==> src/rtl/arb_pkg.sv <==
// Shared types and helpers for the 8-way round-robin grant arbiter.
package arb_pkg;

  localparam int unsigned N_REQ = 8;
  localparam int unsigned SEL_W = 3;

  typedef enum logic [1:0] {
    StIdle  = 2'd0,
    StGrant = 2'd1,
    StGuard = 2'd2
  } state_e;

  // First set request strictly after `last`, wrapping modulo N_REQ; `last` itself is checked last.
  function automatic logic [SEL_W-1:0] rr_pick(input logic [N_REQ-1:0] req,
                                                input logic [SEL_W-1:0] last);
    logic [SEL_W-1:0] pick;
    logic [SEL_W-1:0] idx;
    logic             found;
    pick  = last;
    found = 1'b0;
    for (int unsigned i = 1; i <= N_REQ; i++) begin
      idx = last + SEL_W'(i);
      if (!found && req[idx]) begin
        pick  = idx;
        found = 1'b1;
      end
    end
    return pick;
  endfunction

endpackage

==> src/rtl/_3to8decoder.sv <==
// Plain 3-to-8 one-hot decoder: D2..D0 select which OUTn is high.
module _3to8decoder (
  input  logic D2,
  input  logic D1,
  input  logic D0,
  output logic OUT7,
  output logic OUT6,
  output logic OUT5,
  output logic OUT4,
  output logic OUT3,
  output logic OUT2,
  output logic OUT1,
  output logic OUT0
);

  logic [2:0] d;

  assign d    = {D2, D1, D0};
  assign OUT0 = (d == 3'd0);
  assign OUT1 = (d == 3'd1);
  assign OUT2 = (d == 3'd2);
  assign OUT3 = (d == 3'd3);
  assign OUT4 = (d == 3'd4);
  assign OUT5 = (d == 3'd5);
  assign OUT6 = (d == 3'd6);
  assign OUT7 = (d == 3'd7);

endmodule

==> src/rtl/decoder_grant_arbiter.sv <==
// 8-way round-robin arbiter: registered winner index, decoded one-hot grant gated by state,
// per-grant hold timeout and a guard gap between consecutive grants.
module decoder_grant_arbiter
  import arb_pkg::*;
#(
  parameter int unsigned MAX_HOLD     = 16,
  parameter int unsigned GUARD_CYCLES = 1
) (
  input  logic       CLK,
  input  logic       RST_N,
  input  logic [7:0] REQ,
  output logic [7:0] GNT,
  output logic [2:0] SEL,
  output logic       BUSY,
  output logic       TIMEOUT
);

  localparam int unsigned HoldW  = $clog2(MAX_HOLD + 1);
  localparam int unsigned GuardW = $clog2(GUARD_CYCLES + 1);

  state_e            state_q, state_d;
  logic [SEL_W-1:0]  sel_q, sel_d;
  logic [HoldW-1:0]  hold_q, hold_d;
  logic [GuardW-1:0] guard_q, guard_d;
  logic              timeout_q, timeout_d;
  logic [N_REQ-1:0]  dec_raw;

  _3to8decoder u_dec (
    .D2  (sel_q[2]),
    .D1  (sel_q[1]),
    .D0  (sel_q[0]),
    .OUT7(dec_raw[7]),
    .OUT6(dec_raw[6]),
    .OUT5(dec_raw[5]),
    .OUT4(dec_raw[4]),
    .OUT3(dec_raw[3]),
    .OUT2(dec_raw[2]),
    .OUT1(dec_raw[1]),
    .OUT0(dec_raw[0])
  );

  always_ff @(posedge CLK or negedge RST_N) begin
    if (!RST_N) begin
      state_q   <= StIdle;
      sel_q     <= 3'd7;
      hold_q    <= '0;
      guard_q   <= '0;
      timeout_q <= 1'b0;
    end else begin
      state_q   <= state_d;
      sel_q     <= sel_d;
      hold_q    <= hold_d;
      guard_q   <= guard_d;
      timeout_q <= timeout_d;
    end
  end

  always_comb begin
    state_d   = state_q;
    sel_d     = sel_q;
    hold_d    = hold_q;
    guard_d   = guard_q;
    timeout_d = 1'b0;
    unique case (state_q)
      StIdle: begin
        if (REQ != '0) begin
          sel_d   = rr_pick(REQ, sel_q);
          hold_d  = '0;
          state_d = StGrant;
        end
      end
      StGrant: begin
        // A release wins over expiry, so a simultaneous drop never raises TIMEOUT.
        if (!REQ[sel_q]) begin
          guard_d = '0;
          state_d = StGuard;
        end else if (hold_q == HoldW'(MAX_HOLD - 1)) begin
          guard_d   = '0;
          timeout_d = 1'b1;
          state_d   = StGuard;
        end else begin
          hold_d = hold_q + 1'b1;
        end
      end
      StGuard: begin
        if (guard_q == GuardW'(GUARD_CYCLES - 1)) begin
          state_d = StIdle;
        end else begin
          guard_d = guard_q + 1'b1;
        end
      end
      default: state_d = StIdle;
    endcase
  end

  always_comb begin
    GNT     = dec_raw & {N_REQ{state_q == StGrant}};
    SEL     = sel_q;
    BUSY    = (state_q == StGrant) || (state_q == StGuard);
    TIMEOUT = timeout_q;
  end

endmodule

==> config.mk <==
export PLATFORM = asap7
export DESIGN_NAME = decoder_grant_arbiter
export DESIGN_NICKNAME = d
export VERILOG_FILES = /design/src/rtl/arb_pkg.sv /design/src/rtl/_3to8decoder.sv /design/src/rtl/decoder_grant_arbiter.sv
export SDC_FILE = /design/constraint.sdc
export NUM_CORES = 1
export LEC_CHECK = 0
export ABC_CLOCK_PERIOD_IN_PS = 1000
export BUFFER_PORTS_ARGS = -buffer_cell BUFx4_ASAP7_75t_R
export CAP_MARGIN = 40
export CORE_MARGIN = 3
export CORE_UTILIZATION = 40
export CORNER = TC
export DETAILED_ROUTE_END_ITERATION = 12
export PLACE_DENSITY = 0.6
export SYNTH_ARGS = -nofsm -noshare
export SYNTH_HDL_FRONTEND = slang
export SYNTH_SLANG_ARGS = --single-unit
==> constraint.sdc <==
# times in ps, capacitances in fF
create_clock -name CLK -period 1000 [get_ports CLK]
set_clock_uncertainty 5 [all_clocks]
set_input_delay 0 -clock CLK [delete_from_list [all_inputs] [get_ports CLK]]
set_output_delay 0 -clock CLK [all_outputs]
set_load 2 [all_outputs]
==> asap7_excerpts/config.mk <==
# Some lines of asap7/config.mk
# A value set with ?= is a default, which the design's own settings replace.
export DONT_USE_CELLS          = *x1p*_ASAP7* *xp*_ASAP7*
export DONT_USE_CELLS          += SDF* ICG*
export IO_PLACER_H             ?= M4
export IO_PLACER_V             ?= M5
export MIN_ROUTING_LAYER       ?= M2
export MIN_CLK_ROUTING_LAYER   ?= M4
export MAX_ROUTING_LAYER       ?= M7
==> asap7_excerpts/tech.lef <==
# Some lines of asap7/lef/asap7_tech_1x_201209.lef
LAYER M2
  TYPE ROUTING ;
  DIRECTION HORIZONTAL ;
  WIDTH 0.018 ;
  PITCH 0.045 0.036 ;
END M2
LAYER M3
  TYPE ROUTING ;
  DIRECTION VERTICAL ;
  PITCH 0.036 ;
  WIDTH 0.018 ;
END M3
LAYER M4
  TYPE ROUTING ;
  DIRECTION HORIZONTAL ;
  PITCH 0.048 ;
  WIDTH 0.024 ;
END M4
LAYER M5
  TYPE ROUTING ;
  DIRECTION VERTICAL ;
  PITCH 0.048 ;
  WIDTH 0.024 ;
END M5
LAYER M6
  TYPE ROUTING ;
  DIRECTION HORIZONTAL ;
  PITCH 0.064 ;
  WIDTH 0.032 ;
END M6
LAYER M7
  TYPE ROUTING ;
  DIRECTION VERTICAL ;
  PITCH 0.064 ;
  WIDTH 0.032 ;
  TYPE ROUTING ;
  DIRECTION VERTICAL ;
END M7
# Some lines of asap7/lef/asap7sc7p5t_28_R_1x_220121a.lef
SITE asap7sc7p5t
  CLASS CORE ;
  SIZE 0.054 BY 0.270 ;
END asap7sc7p5t
==> asap7_excerpts/setRC.tcl <==
# Some lines of asap7/setRC.tcl
# Resistance in kohm and capacitance in fF, per um of wire. Final timing uses extracted values instead.
set_layer_rc -layer M2 -resistance 4.62311E-02 -capacitance 1.84542E-01
set_layer_rc -layer M3 -resistance 3.63251E-02 -capacitance 1.53955E-01
set_layer_rc -layer M4 -resistance 2.03083E-02 -capacitance 1.89434E-01
set_layer_rc -layer M5 -resistance 1.93005E-02 -capacitance 1.71593E-01
set_layer_rc -layer M6 -resistance 1.18619E-02 -capacitance 1.76146E-01
set_layer_rc -layer M7 -resistance 1.25311E-02 -capacitance 1.47030E-01
set_wire_rc -signal -resistance 3.23151E-02 -capacitance 1.73323E-01
set_wire_rc -clock -resistance 5.13971E-02 -capacitance 1.44549E-01
==> asap7_excerpts/cells.lib <==
/* Parts of the Liberty data used for synthesis and timing (excerpt, values as in the source).
   Cells: for some kinds of gate, the type with the most total area after synthesis (run 1). Some
   cells of the worst setup path after synthesis (run 1) are included. Some of that path's arcs have
   their delay table, with only the index points near the path's slews and loads. Of an arc's
   conditions, only those that set its delay on the path are kept. Further tables are examples, with
   their first few index points only. All files have the units and conditions of the first.
   Everything else is left out. */
/* asap7/lib/NLDM/asap7sc7p5t_AO_RVT_TT_nldm_211120.lib.gz */
library (asap7sc7p5t_AO_RVT_TT_nldm_211120) {
  delay_model : table_lookup;
  capacitive_load_unit (1,ff);
  leakage_power_unit : "1pW";
  time_unit : "1ps";
  voltage_unit : "1V";
  nom_temperature : 25;
  nom_voltage : 0.7;
  operating_conditions (PVT_0P7V_25C) {
    process : 1;
    temperature : 25;
    voltage : 0.7;
  }
  lu_table_template (delay_template_7x7_x1) {
    variable_1 : input_net_transition;
    variable_2 : total_output_net_capacitance;
  }
  cell (AOI211x1_ASAP7_75t_R) {
    area : 0.17496;
    pin (Y) {
      direction : output;
      function : "(!A1 * !B * !C) + (!A2 * !B * !C)";
      timing () {
        related_pin : "A1";
        timing_sense : negative_unate;
        timing_type : combinational;
        cell_fall (delay_template_7x7_x1) {
          index_1 ("10, 20, 40");
          index_2 ("0.72, 1.44, 2.88");
          values ( \
            "15.4873, 19.7768, 28.1472", \
            "17.8272, 22.1262, 30.5335", \
            "21.9207, 26.6168, 35.3856" \
          );
        }
      }
    }
    pin (A1) {
      direction : input;
      capacitance : 0.821352;
      rise_capacitance : 0.813361;
      fall_capacitance : 0.821352;
    }
    pin (A2) {
      direction : input;
      capacitance : 0.905058;
      rise_capacitance : 0.889274;
      fall_capacitance : 0.905058;
    }
    pin (B) {
      direction : input;
      capacitance : 0.880672;
      rise_capacitance : 0.866963;
      fall_capacitance : 0.880672;
    }
    pin (C) {
      direction : input;
      capacitance : 0.96419;
      rise_capacitance : 0.96419;
      fall_capacitance : 0.96351;
    }
  }
}
/* asap7/lib/NLDM/asap7sc7p5t_INVBUF_RVT_TT_nldm_220122.lib.gz */
library (asap7sc7p5t_INVBUF_RVT_TT_nldm_211120) {
  lu_table_template (delay_template_7x7_x1) {
    variable_1 : input_net_transition;
    variable_2 : total_output_net_capacitance;
  }
  cell (BUFx12f_ASAP7_75t_R) {
    area : 0.26244;
    pin (Y) {
      direction : output;
      function : "A";
      timing () {
        related_pin : "A";
        timing_sense : positive_unate;
        timing_type : combinational;
        cell_fall (delay_template_7x7_x1) {
          index_1 ("5, 10, 20, 40");
          index_2 ("5.76, 11.52");
          values ( \
            "16.2531, 18.6136", \
            "18.1214, 20.4883", \
            "21.6225, 23.9807", \
            "27.5888, 30.0249" \
          );
        }
      }
    }
    pin (A) {
      direction : input;
      capacitance : 2.34288;
      rise_capacitance : 2.34288;
      fall_capacitance : 2.34141;
    }
  }
}
/* asap7/lib/NLDM/asap7sc7p5t_OA_RVT_TT_nldm_211120.lib.gz */
library (asap7sc7p5t_OA_RVT_TT_nldm_211120) {
  lu_table_template (delay_template_7x7_x1) {
    variable_1 : input_net_transition;
    variable_2 : total_output_net_capacitance;
  }
  cell (OA211x2_ASAP7_75t_R) {
    area : 0.11664;
    leakage_power () {
      value : 158.446;
    }
    pin (Y) {
      direction : output;
      function : "(A1 * B * C) + (A2 * B * C)";
      timing () {
        related_pin : "B";
        timing_sense : positive_unate;
        timing_type : combinational;
        when : "(A1 * A2 * C)";
        cell_fall (delay_template_7x7_x1) {
          index_1 ("20, 40");
          index_2 ("1.44, 2.88, 5.76");
          values ( \
            "40.1358, 44.159, 50.5925", \
            "47.7278, 51.6978, 58.1822" \
          );
        }
      }
    }
    pin (A1) {
      direction : input;
      capacitance : 0.488092;
      rise_capacitance : 0.483123;
      fall_capacitance : 0.488092;
    }
    pin (A2) {
      direction : input;
      capacitance : 0.516908;
      rise_capacitance : 0.516651;
      fall_capacitance : 0.516908;
    }
    pin (B) {
      direction : input;
      capacitance : 0.393812;
      rise_capacitance : 0.393812;
      fall_capacitance : 0.387549;
    }
    pin (C) {
      direction : input;
      capacitance : 0.404454;
      rise_capacitance : 0.404454;
      fall_capacitance : 0.395856;
    }
  }
}
/* asap7/lib/NLDM/asap7sc7p5t_SEQ_RVT_TT_nldm_220123.lib */
library (asap7sc7p5t_SEQ_RVT_TT_nldm_220123) {
  power_lut_template (passive_power_template_7x1) {
    variable_1 : input_transition_time;
  }
  cell (DFFASRHQNx1_ASAP7_75t_R) {
    area : 0.37908;
    leakage_power () {
      value : 288.555;
    }
    pin (QN) {
      direction : output;
      function : "IQN";
    }
    pin (CLK) {
      direction : input;
      capacitance : 0.462899;
      rise_capacitance : 0.462899;
      fall_capacitance : 0.461096;
      internal_power () {
        when : "(!D * !RESETN * !SETN * !QN)";
        rise_power (passive_power_template_7x1) {
          index_1 ("5, 10, 20");
          values ( \
            "0.267014, 0.264108, 0.259228" \
          );
        }
      }
    }
    pin (D) {
      direction : input;
      capacitance : 0.561679;
      rise_capacitance : 0.561679;
      fall_capacitance : 0.558755;
    }
    pin (RESETN) {
      direction : input;
      capacitance : 0.73979;
      rise_capacitance : 0.73979;
      fall_capacitance : 0.737324;
    }
    pin (SETN) {
      direction : input;
      capacitance : 1.07945;
      rise_capacitance : 1.07724;
      fall_capacitance : 1.07945;
    }
    ff (IQN,IQNN) {
      clear : "!SETN";
      clocked_on : "CLK";
      next_state : "!D";
      preset : "!RESETN";
    }
  }
}
/* asap7/lib/NLDM/asap7sc7p5t_SIMPLE_RVT_TT_nldm_211120.lib.gz */
library (asap7sc7p5t_SIMPLE_RVT_TT_nldm_211120) {
  lu_table_template (delay_template_7x7_x1) {
    variable_1 : input_net_transition;
    variable_2 : total_output_net_capacitance;
  }
  power_lut_template (power_template_7x7_x1) {
    variable_1 : input_transition_time;
    variable_2 : total_output_net_capacitance;
  }
  cell (AND2x2_ASAP7_75t_R) {
    area : 0.08748;
    leakage_power () {
      value : 149.786;
    }
    pin (Y) {
      direction : output;
      function : "(A * B)";
    }
    pin (A) {
      direction : input;
      capacitance : 0.483326;
      rise_capacitance : 0.483326;
      fall_capacitance : 0.470103;
    }
    pin (B) {
      direction : input;
      capacitance : 0.526322;
      rise_capacitance : 0.526025;
      fall_capacitance : 0.526322;
    }
  }
  cell (AND4x2_ASAP7_75t_R) {
    area : 0.11664;
    pin (Y) {
      direction : output;
      function : "(A * B * C * D)";
      timing () {
        related_pin : "A";
        timing_sense : positive_unate;
        timing_type : combinational;
        cell_rise (delay_template_7x7_x1) {
          index_1 ("10, 20, 40");
          index_2 ("2.88, 5.76");
          values ( \
            "38.5448, 46.2172", \
            "41.0881, 48.7521", \
            "46.9299, 54.574" \
          );
        }
      }
    }
    pin (A) {
      direction : input;
      capacitance : 0.594102;
      rise_capacitance : 0.593134;
      fall_capacitance : 0.594102;
    }
    pin (B) {
      direction : input;
      capacitance : 0.551155;
      rise_capacitance : 0.551155;
      fall_capacitance : 0.540222;
    }
    pin (C) {
      direction : input;
      capacitance : 0.548683;
      rise_capacitance : 0.548683;
      fall_capacitance : 0.536434;
    }
    pin (D) {
      direction : input;
      capacitance : 0.565816;
      rise_capacitance : 0.565816;
      fall_capacitance : 0.553128;
    }
  }
  cell (NAND2x1_ASAP7_75t_R) {
    area : 0.08748;
    leakage_power () {
      value : 91.2355;
    }
    pin (Y) {
      direction : output;
      function : "(!A) + (!B)";
      internal_power () {
        related_pin : "B";
        rise_power (power_template_7x7_x1) {
          index_1 ("5, 10, 20");
          index_2 ("0.72, 1.44");
          values ( \
            "0.193895, 0.201608", \
            "0.186267, 0.19231", \
            "0.178721, 0.183319" \
          );
        }
      }
    }
    pin (A) {
      direction : input;
      capacitance : 0.990183;
      rise_capacitance : 0.990183;
      fall_capacitance : 0.953971;
    }
    pin (B) {
      direction : input;
      capacitance : 0.990331;
      rise_capacitance : 0.988843;
      fall_capacitance : 0.990331;
    }
  }
  cell (XNOR2x1_ASAP7_75t_R) {
    area : 0.17496;
    pin (Y) {
      direction : output;
      function : "(A * B) + (!A * !B)";
      timing () {
        related_pin : "B";
        timing_sense : negative_unate;
        timing_type : combinational;
        when : "!A";
        cell_rise (delay_template_7x7_x1) {
          index_1 ("10, 20");
          index_2 ("0.72, 1.44");
          values ( \
            "11.5028, 14.4283", \
            "13.9732, 17.0987" \
          );
        }
      }
    }
    pin (A) {
      direction : input;
      capacitance : 1.51956;
      rise_capacitance : 1.48636;
      fall_capacitance : 1.51956;
    }
    pin (B) {
      direction : input;
      capacitance : 1.51635;
      rise_capacitance : 1.50544;
      fall_capacitance : 1.51635;
    }
  }
}
The excerpt's cells in the synthesized netlist (run 1)
instances and area
  library cell                   number  total area (um2)
  DFFASRHQNx1                    11      4.170
  NAND2x1                        20      1.750
  OA211x2                        15      1.750
  AND2x2                         11      0.962
  AOI211x1                       3       0.525
  BUFx12f                        2       0.525
  XNOR2x1                        1       0.175
  AND4x2                         1       0.117
  types not in the excerpt (31)  117     11.766
  all cells                      181     21.739

Worst setup path after synthesis (run 1), arc by arc
No wires, ideal clock.

start of the path
  kind = reg2reg
  clock arrival at the launching flip-flop = 0.0 ps

arc by arc
  library cell  pins       edge in and out  slew at the input (ps)  load (fF)  cell delay (ps)
  DFFASRHQNx1   CLK to QN  rise to fall     0.0                     2.34       62.1
  BUFx12f       A to Y     fall to fall     34.3                    10.95      28.1
  BUFx12f       A to Y     fall to fall     12.6                    8.46       20.2
  NAND2x2       B to Y     fall to rise     10.3                    1.36       10.2
  OA21x2        B to Y     rise to rise     12.1                    0.54       21.1
  OA22x2        A1 to Y    rise to rise     8.5                     1.62       23.6
  AND4x2        A to Y     rise to rise     13.0                    4.58       43.8
  AND4x1        A to Y     rise to rise     30.8                    1.20       35.7
  BUFx6f        A to Y     rise to rise     19.1                    5.18       21.4
  AOI211x1      A1 to Y    rise to fall     12.1                    1.70       21.8
  OA211x2       B to Y     fall to fall     33.9                    1.52       45.6
  XNOR2x1       B to Y     fall to rise     15.9                    0.56       12.3

at the end point
  arrival = 345.8 ps
  data required time = 970.1 ps
  path slack = 624.2 ps

==> impl_metrics.env, run 1 <==
export IMPL_path_max_fanout=23
export IMPL_h_tree_depth=1
export IMPL_mostFrequentLayoutCell="BUFx4"
export IMPL_crit_required_ps=1016
export IMPL_pin_count=23
export IMPL_most_common_layout_cells="BUFx4, NAND2x1, INVx1, OA211x2, OA21x2"
export IMPL_drive_gt1_share_pct=39.8
export IMPL_routedWlPerCell_um=1.84
export IMPL_worstReg2RegStart="SEL[1]$_DFFE_PN1P_"
export IMPL_tightest_slew_ps=185
export IMPL_cts_sinks=11
export IMPL_endpoint_kind="flip-flop"
export IMPL_vias_per_cell=6.73
export IMPL_final_area_sq_um=25.0
export IMPL_area_growth_pct=15.1
export IMPL_grt_max_degree=37
export IMPL_cts_tree="built"
export IMPL_p_leak_nw=17.7
export IMPL_nets=217
export IMPL_post_route_period_util_pct=51.7
export IMPL_dr_pass1_iters=4
export IMPL_io_buffers=22
export IMPL_status="completed"
export IMPL_clkSlewWorstSetupHoldPaths_ps=24
export IMPL_utilization_pct=48.5
export IMPL_die_h_um=13.4
export IMPL_slew_headroom_pct=42.2
export IMPL_r2r_end="SEL[0]$_DFFE_PN1P_"
export IMPL_critPathKind="reg2reg"
export IMPL_clk_path_buf_depth=2
export IMPL_rsz0062_at_grt="no"
export IMPL_yosys_warnings=1
export IMPL_hpwlAfterDp_um=396
export IMPL_p_per_area_nw_per_um2=8610
export IMPL_cp_slowest_stage_delay_ps=135
export IMPL_maxCapViolCount=0
export IMPL_drtAntennaViolNets=0
export IMPL_wirelength_um=476
export IMPL_drv_slew=0
export IMPL_cts_setup_buffers=0
export IMPL_via_count=1737
export IMPL_ys_ff_latch=11
export IMPL_syn_inst=181
export IMPL_clock_fmax_mhz=1930
export IMPL_diodes=0
export IMPL_grt_pass1_vias=1524
export IMPL_holdCritPathClass="in2async"
export IMPL_clock_latency_ps=41
export IMPL_peakVddDrop_v=0.00146
export IMPL_setup_tns_ps=0
export IMPL_overflow=0
export IMPL_grt_usage_pct=3.18
export IMPL_die_w_um=13.4
export IMPL_start_kind="flip-flop"
export IMPL_synth_main_ff_cell="DFFASRHQNx1"
export IMPL_cts_buffers=3
export IMPL_crit_top_cell="OA211x2"
export IMPL_grt_pass1_wl_um=752
export IMPL_fillers=273
export IMPL_hold_viol=0
export IMPL_seq_area_frac_synth_pct=19.2
export IMPL_reg2reg_depth=8
export IMPL_timing_hold_ws_ps=3.81
export IMPL_dieArea_sq_um=179
export IMPL_r2r_slack_ps=483
export IMPL_synth_cell_types=39
export IMPL_path_cells="INVx1 > OA211x2 > AOI21x1 > AOI221x1 > AND3x1 > AOI211x1 > OA211x2 > XNOR2x1"
export IMPL_root_buffer="BUFx2"
export IMPL_cp_slowest_cell="DFFASRHQNx1"
export IMPL_setup_violations=0
export IMPL_drc=0
export IMPL_start_util_pct=42.2
export IMPL_drt_iter0_markers=53
export IMPL_cts_resized=0
export IMPL_syn_cell_area_sq_um=21.7
export IMPL_place_congestion=0.509
export IMPL_avgSynthCellArea_sq_um=0.120
export IMPL_rows=26
export IMPL_synth_async_reset_ratio_pct=100
export IMPL_coreArea_sq_um=51.6
export IMPL_power_total_w=0.000216
export IMPL_placedInstanceArea_sq_um=24.4
export IMPL_worstPathArrival_ps=534
export IMPL_fin_crit_ps=517
==> state kept, by name, indices dropped and copies added, names as in the netlist <==
name,flops
SEL,3
TIMEOUT,1
hold_q,5
state_q,2
==> worst max path at each step <==
stage                             from                 end  slack [ps]  depth (start not counted)
floorplan           SEL[0]$_DFFE_PN1P_  SEL[0]$_DFFE_PN1P_         624                         11
global placement    SEL[1]$_DFFE_PN1P_  SEL[0]$_DFFE_PN1P_         499                          8
detailed placement  SEL[1]$_DFFE_PN1P_  SEL[0]$_DFFE_PN1P_         485                          8
CTS                 SEL[1]$_DFFE_PN1P_  SEL[0]$_DFFE_PN1P_         485                          8
global route        SEL[1]$_DFFE_PN1P_  SEL[0]$_DFFE_PN1P_         462                          8
finish              SEL[1]$_DFFE_PN1P_  SEL[0]$_DFFE_PN1P_         483                          8
==> per-stage QoR <==
step	worst slack, ps	instances
floorplan	624	191
global placement	499	251
detailed placement	485	251
CTS	485	258
global route	462	258
finish	483	258
==> metal layers <==
metal | wire (um) | up-vias | GRT usage (%) | part of all wire (%)
M2 | 190 | 947 | 7.37 | 40
M4 | 61 | 6 | 1.35 | 13
M3 | 217 | 95 | 5.80 | 46
M7 | 0 | - | 0 | 0
M6 | 0 | 0 | 0 | 0
M1 | - | 689 | - | -
M5 | 7 | 0 | 0.941 | 1.5
==> what timing repair did <==
item,in CTS,in global routing
hold buffers,3,0
setup endpoints to repair,0,0
hold endpoints to repair,11,0
==> cell usage after synthesis, types with 2 or more instances <==
| cell type | instances | area share [%] |
|---|---|---|
| AND3x1 | 10 | 4.0 |
| BUFx2 | 7 | 2.3 |
| DFFASRHQNx1 | 11 | 19 |
| OR3x1 | 8 | 3.2 |
| AND4x1 | 4 | 1.9 |
| NAND3x1 | 2 | 1.5 |
| OR2x2 | 2 | 0.80 |
| NAND2x1 | 20 | 8.0 |
| NOR2x1 | 3 | 1.2 |
| AOI22x1 | 2 | 1.3 |
| AOI21x1 | 2 | 1.1 |
| INVx1 | 16 | 3.2 |
| OA211x2 | 15 | 8.0 |
| OA21x2 | 12 | 5.6 |
| AOI221x1 | 3 | 2.8 |
| AO221x1 | 2 | 1.3 |
| NAND2x2 | 3 | 2.0 |
| XNOR2x2 | 4 | 3.0 |
| NOR3x1 | 2 | 1.5 |
| AO22x1 | 2 | 1.2 |
| BUFx12f | 2 | 2.4 |
| BUFx3 | 4 | 1.6 |
| AO32x1 | 2 | 1.1 |
| AOI211x1 | 3 | 2.4 |
| OAI21x1 | 6 | 3.2 |
| AND2x2 | 11 | 4.4 |
| AO21x1 | 10 | 4.0 |
| OR5x1 | 2 | 1.1 |
==> worst max-delay path, delay by kind of cell, from the launching register on <==
| kind | cells | cell delay (ps) |
|---|---|---|
| compound gates | 5 | 213 |
| xor+xnor | 1 | 22 |
| buf+inv | 1 | 75 |
| flops | 1 | 135 |
| simple gates | 1 | 43 |
==> kinds of logic after synthesis <==
logic type                share of synthesized area [%]
AOI/OAI and AO/OA                                  33.9
and+or+nand+nor                                    31.2
other                                             0.201
xor gates and xnor gates                           4.49
DFF                                                19.2
buffers and inverters                              11.1
==> report_power, final <==
| part | switching, W | internal (W) | leakage, nW | total [W] |
|---|---|---|---|---|
| combinational | 0.0000904 | 0.0000816 | 15.4 | 0.000172 |
| sequential | 0.0000126 | 0.0000191 | 1.83 | 0.0000317 |
| clock | 0.00000453 | 0.00000724 | 0.512 | 0.0000118 |
==> final cells by class <==
type / count / area (sq um) / share of cell area [%]
Tie cell: 11 / 0.481 / 1.92
Sequential cell: 11 / 4.17 / 16.7
Timing Repair Buffer: 26 / 2.55 / 10.2
Inverter: 17 / 0.758 / 3.03
Tap cell: 52 / 1.52 / 6.06
Clock buffer: 4 / 0.423 / 1.69
Multi-Input combinational cell: 137 / 15.1 / 60.4
(Power assumes the default switching activity.)
==> run 2: changes to the inputs <==
--- a/config.mk
+++ b/config.mk
@@ -5,14 +5,15 @@
 export SDC_FILE = /design/constraint.sdc
 export NUM_CORES = 1
 export LEC_CHECK = 0
-export ABC_CLOCK_PERIOD_IN_PS = 1000
+export ABC_AREA = 1
+export ABC_CLOCK_PERIOD_IN_PS = 530
 export BUFFER_PORTS_ARGS = -buffer_cell BUFx4_ASAP7_75t_R
 export CAP_MARGIN = 40
 export CORE_MARGIN = 3
 export CORE_UTILIZATION = 40
 export CORNER = TC
 export DETAILED_ROUTE_END_ITERATION = 12
-export PLACE_DENSITY = 0.6
+export PLACE_DENSITY = 0.59
 export SYNTH_ARGS = -nofsm -noshare
 export SYNTH_HDL_FRONTEND = slang
 export SYNTH_SLANG_ARGS = --single-unit
==> constraint.sdc (replaced) <==
# times in ps, capacitances in fF
create_clock -name CLK -period 530 [get_ports CLK]
set_clock_uncertainty 5 [all_clocks]
set_input_delay 0 -clock CLK [delete_from_list [all_inputs] [get_ports CLK]]
set_output_delay 0 -clock CLK [all_outputs]
set_load 2 [all_outputs]
==> impl_metrics.env, run 2 <==
export IMPL_drv_slew=0
export IMPL_drt_iter0_markers=41
export IMPL_endpoint_kind="flip-flop"
export IMPL_r2r_end="SEL[0]$_DFFE_PN1P_"
export IMPL_drc=0
export IMPL_largest_register_ffs=5
export IMPL_worstPathArrival_ps=449
export IMPL_syn_cell_area_sq_um=24.8
export IMPL_hpwlAfterDp_um=436
export IMPL_coreArea_sq_um=59.2
export IMPL_holdCritPathClass="in2async"
export IMPL_critPathKind="reg2reg"
export IMPL_r2r_slack_ps=100
export IMPL_diodes=0
export IMPL_path_max_fanout=13
export IMPL_place_congestion=0.556
export IMPL_most_common_layout_cells="INVx1, OAI21x1, NOR2x1, BUFx4, NAND2x1"
export IMPL_synth_async_reset_ratio_pct=100
export IMPL_clkSlewWorstSetupHoldPaths_ps=20
export IMPL_synth_top_area_share_pct=16.8
export IMPL_start_util_pct=41.8
export IMPL_drive_gt1_share_pct=31.4
export IMPL_h_tree_depth=1
export IMPL_grt_pass1_wl_um=811
export IMPL_slew_headroom_pct=60.2
export IMPL_setup_tns_ps=0
export IMPL_yosys_warnings=1
export IMPL_clk_path_buf_depth=2
export IMPL_path_cells="NOR2x1 > XOR2x2 > INVx1 > AOI21x1 > NOR2x2 > NOR2x2 > NAND2x2 > NOR2x2 > INVx4 > NAND2x2 > INVx1 > NAND2x1 > OAI21x1 > NAND2x2"
export IMPL_post_route_period_util_pct=81.2
export IMPL_fillers=358
export IMPL_seq_area_frac_synth_pct=16.8
export IMPL_rows=28
export IMPL_cp_slowest_cell="DFFASRHQNx1"
export IMPL_start_kind="flip-flop"
export IMPL_io_buffers=22
export IMPL_via_count=1797
export IMPL_cts_sinks=11
export IMPL_drtAntennaViolNets=0
export IMPL_utilization_pct=47.7
export IMPL_fin_crit_ps=430
export IMPL_regMostFlops="hold_q"
export IMPL_tightest_slew_ps=127
export IMPL_status="completed"
export IMPL_dr_pass1_iters=2
export IMPL_die_w_um=13.9
export IMPL_nets=256
export IMPL_grt_max_degree=15
export IMPL_ys_ff_latch=11
export IMPL_clock_fmax_mhz=2320
export IMPL_grt_usage_pct=3.17
export IMPL_hold_buffers=3
export IMPL_synth_most_common_cell="INVx1"
export IMPL_area_growth_pct=14.1
export IMPL_cts_setup_buffers=0
export IMPL_overflow=0
export IMPL_syn_inst=214
export IMPL_cts_resized=0
export IMPL_clock_latency_ps=40
export IMPL_synth_area_leaders="DFFASRHQNx1, OAI21x1, AOI21x1, NOR2x1, NAND2x1"
export IMPL_mostFrequentLayoutCell="INVx1"
export IMPL_synth_main_ff_cell="DFFASRHQNx1"
export IMPL_cp_slowest_stage_delay_ps=113
export IMPL_pin_count=23
export IMPL_rsz0062_at_grt="no"
export IMPL_crit_required_ps=549
export IMPL_vias_per_cell=5.97
export IMPL_synth_cells_most_frequent="INVx1, OAI21x1, NOR2x1"
export IMPL_worstReg2RegStart="SEL[1]$_DFFE_PN1P_"
export IMPL_synth_cell_types=33
export IMPL_cp_startpoint="SEL[1]$_DFFE_PN1P_"
export IMPL_routedWlPerCell_um=1.69
export IMPL_die_h_um=13.9
export IMPL_cts_tree="built"
export IMPL_setup_violations=0
export IMPL_hold_viol=0
export IMPL_dieArea_sq_um=192
export IMPL_reg2reg_depth=14
export IMPL_avgSynthCellArea_sq_um=0.116
export IMPL_synth_largest_area_cell="DFFASRHQNx1"
export IMPL_cts_buffers=3
export IMPL_grt_pass1_vias=1690
export IMPL_crit_path_end="SEL[0]$_DFFE_PN1P_"
export IMPL_root_buffer="BUFx2"
export IMPL_wirelength_um=509
export IMPL_maxCapViolCount=0
## run 2: changes by cell type after synthesis, moves of 7 or more
cell     delta
AND3x1      +8
AOI21x1    +15
INVx1      +10
NOR2x1     +19
NOR2x2      +7
OA211x2    -14
OAI21x1    +17
## run 2: kinds of logic after synthesis
family	count (synthesis)	share of synthesized area [%]
other cells	1	0.177
simple gates	101	42.5
flops	11	16.8
buf+inv	41	12.1
xor+xnor	6	3.94
compound gates	54	24.5
## run 2: final cells by class
class                           count  area (sq um)  share of cell area (%)
Sequential cell                    11          4.17                    14.8
Clock buffer                        4         0.292                    1.03
Tap cell                           56          1.63                    5.78
Inverter                           32          1.56                    5.52
Tie cell                           11         0.481                    1.70
Multi-Input combinational cell    161          17.6                    62.2
Timing Repair Buffer               26          2.55                    9.03
## run 2: worst min path at each step
stage | start | to | cells after the start
after floorplan | RST_N | SEL[0]$_DFFE_PN1P_ | 0
after global placement | RST_N | hold_q[4]$_DFFE_PN0P_ | 1
after detailed placement | RST_N | hold_q[4]$_DFFE_PN0P_ | 1
after CTS | RST_N | hold_q[4]$_DFFE_PN0P_ | 4
after global routing | RST_N | hold_q[4]$_DFFE_PN0P_ | 4
final | RST_N | TIMEOUT$_DFF_PN0_ | 4
## run 2: per-stage QoR
step	hold slack (ps)	setup WS (ps)	std cells	area, sq um
6_report	4.87	99.6	301	28.3
2_1_floorplan	-31.7	159	224	25.2
3_3_place_gp	-0.187	103	294	27.7
4_1_cts	4.93	98.0	301	28.3
5_1_grt	6.99	82.4	301	28.3
3_5_place_dp	-0.218	96.6	294	27.7
## run 2: layer usage
metal	wire length (um)	global-route usage (%)
M7	0	0
M6	0	0
M5	18	0.805
M4	22	0.589
M3	268	6.90
M2	200	6.87
## run 2: critical path: cells and delay by family, from the launching register on
family          cells  cell delay (ps)
simple gates        8              155
compound gates      2               41
buf+inv             3               49
flops               1              113
xor+xnor            1               49
Power of run 2 is not shown: default switching activity piles up to over one toggle a cycle in this logic, so the estimate is an artifact.
==> run 3: changes to the inputs <==
--- a/config.mk
+++ b/config.mk
@@ -6,7 +6,7 @@
 export NUM_CORES = 1
 export LEC_CHECK = 0
 export ABC_AREA = 1
-export ABC_CLOCK_PERIOD_IN_PS = 530
+export ABC_CLOCK_PERIOD_IN_PS = 450
 export BUFFER_PORTS_ARGS = -buffer_cell BUFx4_ASAP7_75t_R
 export CAP_MARGIN = 40
 export CORE_MARGIN = 3
==> constraint.sdc (replaced) <==
# times in ps, capacitances in fF
create_clock -name CLK -period 450 [get_ports CLK]
set_clock_uncertainty 5 [all_clocks]
set_input_delay 0 -clock CLK [delete_from_list [all_inputs] [get_ports CLK]]
set_output_delay 0 -clock CLK [all_outputs]
set_load 2 [all_outputs]
==> impl_metrics.env, run 3 (same netlist as run 2, synthesis figures left out) <==
export IMPL_vias_per_cell=5.96
export IMPL_fin_ws_ps=45.2
export IMPL_setup_tns_ps=0
export IMPL_root_buffer="BUFx2"
export IMPL_die_h_um=13.9
export IMPL_path_cells="INVx2 > NAND2x1 > AND3x1 > OAI21x1 > NAND2x1 > INVx3 > NAND3x2 > NOR2x2 > AOI21x1 > NAND2x1 > NAND2x1 > OAI21x1"
export IMPL_clk_path_buf_depth=2
export IMPL_rsz0062_at_grt="no"
export IMPL_drc=0
export IMPL_fin_crit_ps=405
export IMPL_worstPathArrival_ps=436
export IMPL_grt_pass1_wl_um=809
export IMPL_reg2reg_depth=12
export IMPL_clock_fmax_mhz=2470
export IMPL_timing_hold_ws_ps=5.04
export IMPL_drive_gt1_share_pct=32.0
export IMPL_regMostFlops="hold_q"
export IMPL_path_max_fanout=11
export IMPL_cts_buffers=3
export IMPL_clkSlewWorstSetupHoldPaths_ps=20
export IMPL_drtAntennaViolNets=0
export IMPL_cts_setup_buffers=0
export IMPL_coreArea_sq_um=59.2
export IMPL_post_route_period_util_pct=90.0
export IMPL_hpwlAfterDp_um=435
export IMPL_utilization_pct=48.0
export IMPL_grt_usage_pct=3.16
export IMPL_routedWlPerCell_um=1.65
export IMPL_drt_m2_wl_um=202
export IMPL_io_buffers=22
export IMPL_nets=258
export IMPL_fillers=355
export IMPL_start_util_pct=41.8
export IMPL_dr_pass1_iters=2
export IMPL_cts_sinks=11
export IMPL_slew_headroom_pct=67.0
export IMPL_crit_required_ps=481
export IMPL_pin_count=23
export IMPL_drv_slew=0
export IMPL_via_count=1805
export IMPL_r2r_end="SEL[1]$_DFFE_PN1P_"
export IMPL_setup_violations=0
export IMPL_mostFrequentLayoutCell="INVx1"
export IMPL_h_tree_depth=1
export IMPL_dp_slack_ps=42.5
export IMPL_most_common_layout_cells="INVx1, OAI21x1, NOR2x1, BUFx4, NAND2x1"
export IMPL_drt_iter0_markers=28
export IMPL_die_w_um=13.9
export IMPL_cp_slowest_cell="DFFASRHQNx1"
export IMPL_maxCapViolCount=0
export IMPL_critPathKind="reg2reg"
export IMPL_area_growth_pct=14.8
export IMPL_cp_slowest_stage_delay_ps=93
export IMPL_start_kind="flip-flop"
export IMPL_m3_length_um=255
export IMPL_overflow=0
export IMPL_clock_latency_ps=40
export IMPL_diodes=0
export IMPL_largest_register_ffs=5
export IMPL_endpoint_kind="flip-flop"
export IMPL_holdCritPathClass="in2async"
export IMPL_crit_top_cell="NAND2x1"
export IMPL_wirelength_um=501
export IMPL_tightest_slew_ps=106
export IMPL_rows=28
export IMPL_cts_tree="built"
export IMPL_r2r_slack_ps=45
export IMPL_worstReg2RegStart="SEL[0]$_DFFE_PN1P_"
export IMPL_place_congestion=0.555
export IMPL_wl_m4_um=26
export IMPL_grt_max_degree=14
export IMPL_dieArea_sq_um=192
export IMPL_status="completed"
export IMPL_cp_startpoint="SEL[0]$_DFFE_PN1P_"
export IMPL_grt_pass1_vias=1700
export IMPL_hold_viol=0
-- run 3: cell types whose count changed in the layout (fill, tap and decap cells not counted), sizes merged --
| cell | delta |
|---|---|
| BUF | +2 |
-- run 3: critical path, delay by kind of cell (launching register included) --
family | cells | cell delay, ps
and+or+nand+nor | 7 | 180
DFF | 1 | 93
buffers and inverters | 2 | 68
AOI/OAI and AO/OA | 3 | 49
-- run 3: cell type report --
class                           instances  area, sq um  area share (%)
Tie cell                               11        0.481            1.69
Tap cell                               56         1.63            5.74
Inverter                               32         1.56            5.49
Multi-Input combinational cell        161         17.6            61.8
Sequential cell                        11         4.17            14.7
Timing Repair Buffer                   28         2.73            9.59
Clock buffer                            4        0.292            1.03
-- run 3: through the flow --
| stage | std cells | instance area [sq um] |
|---|---|---|
| 3_5_place_dp | 296 | 27.9 |
| 5_1_grt | 303 | 28.4 |
| 6_report | 303 | 28.4 |
| 2_1_floorplan | 224 | 25.2 |
| 4_1_cts | 303 | 28.4 |
| 3_3_place_gp | 296 | 27.9 |
-- run 3: how the worst max path moves through the flow --
stage,to,slack (ps),cells after the start
floorplan,SEL[0]$_DFFE_PN1P_,79,14
global placement,SEL[1]$_DFFE_PN1P_,38,11
detailed placement,SEL[1]$_DFFE_PN1P_,43,11
CTS,SEL[1]$_DFFE_PN1P_,44,12
global route,SEL[1]$_DFFE_PN1P_,25,12
finish,SEL[1]$_DFFE_PN1P_,45,12
-- run 3: routing by layer --
layer | global-route usage (%) | share of wire [%] | up-vias
M2 | 7.01 | 40 | 976
M7 | 0 | 0 | -
M5 | 0.867 | 3.4 | 0
M6 | 0 | 0 | 0
M1 | - | - | 745
M4 | 0.569 | 5.2 | 18
M3 | 6.70 | 51 | 66
-- run 3: what timing repair did --
| action | CTS | global route |
|---|---|---|
| hold endpoints to repair | 11 | 0 |
| hold buffers | 3 | 0 |
| gates resized for setup | 0 | 0 |
Power of run 3 is left out for the same reason.
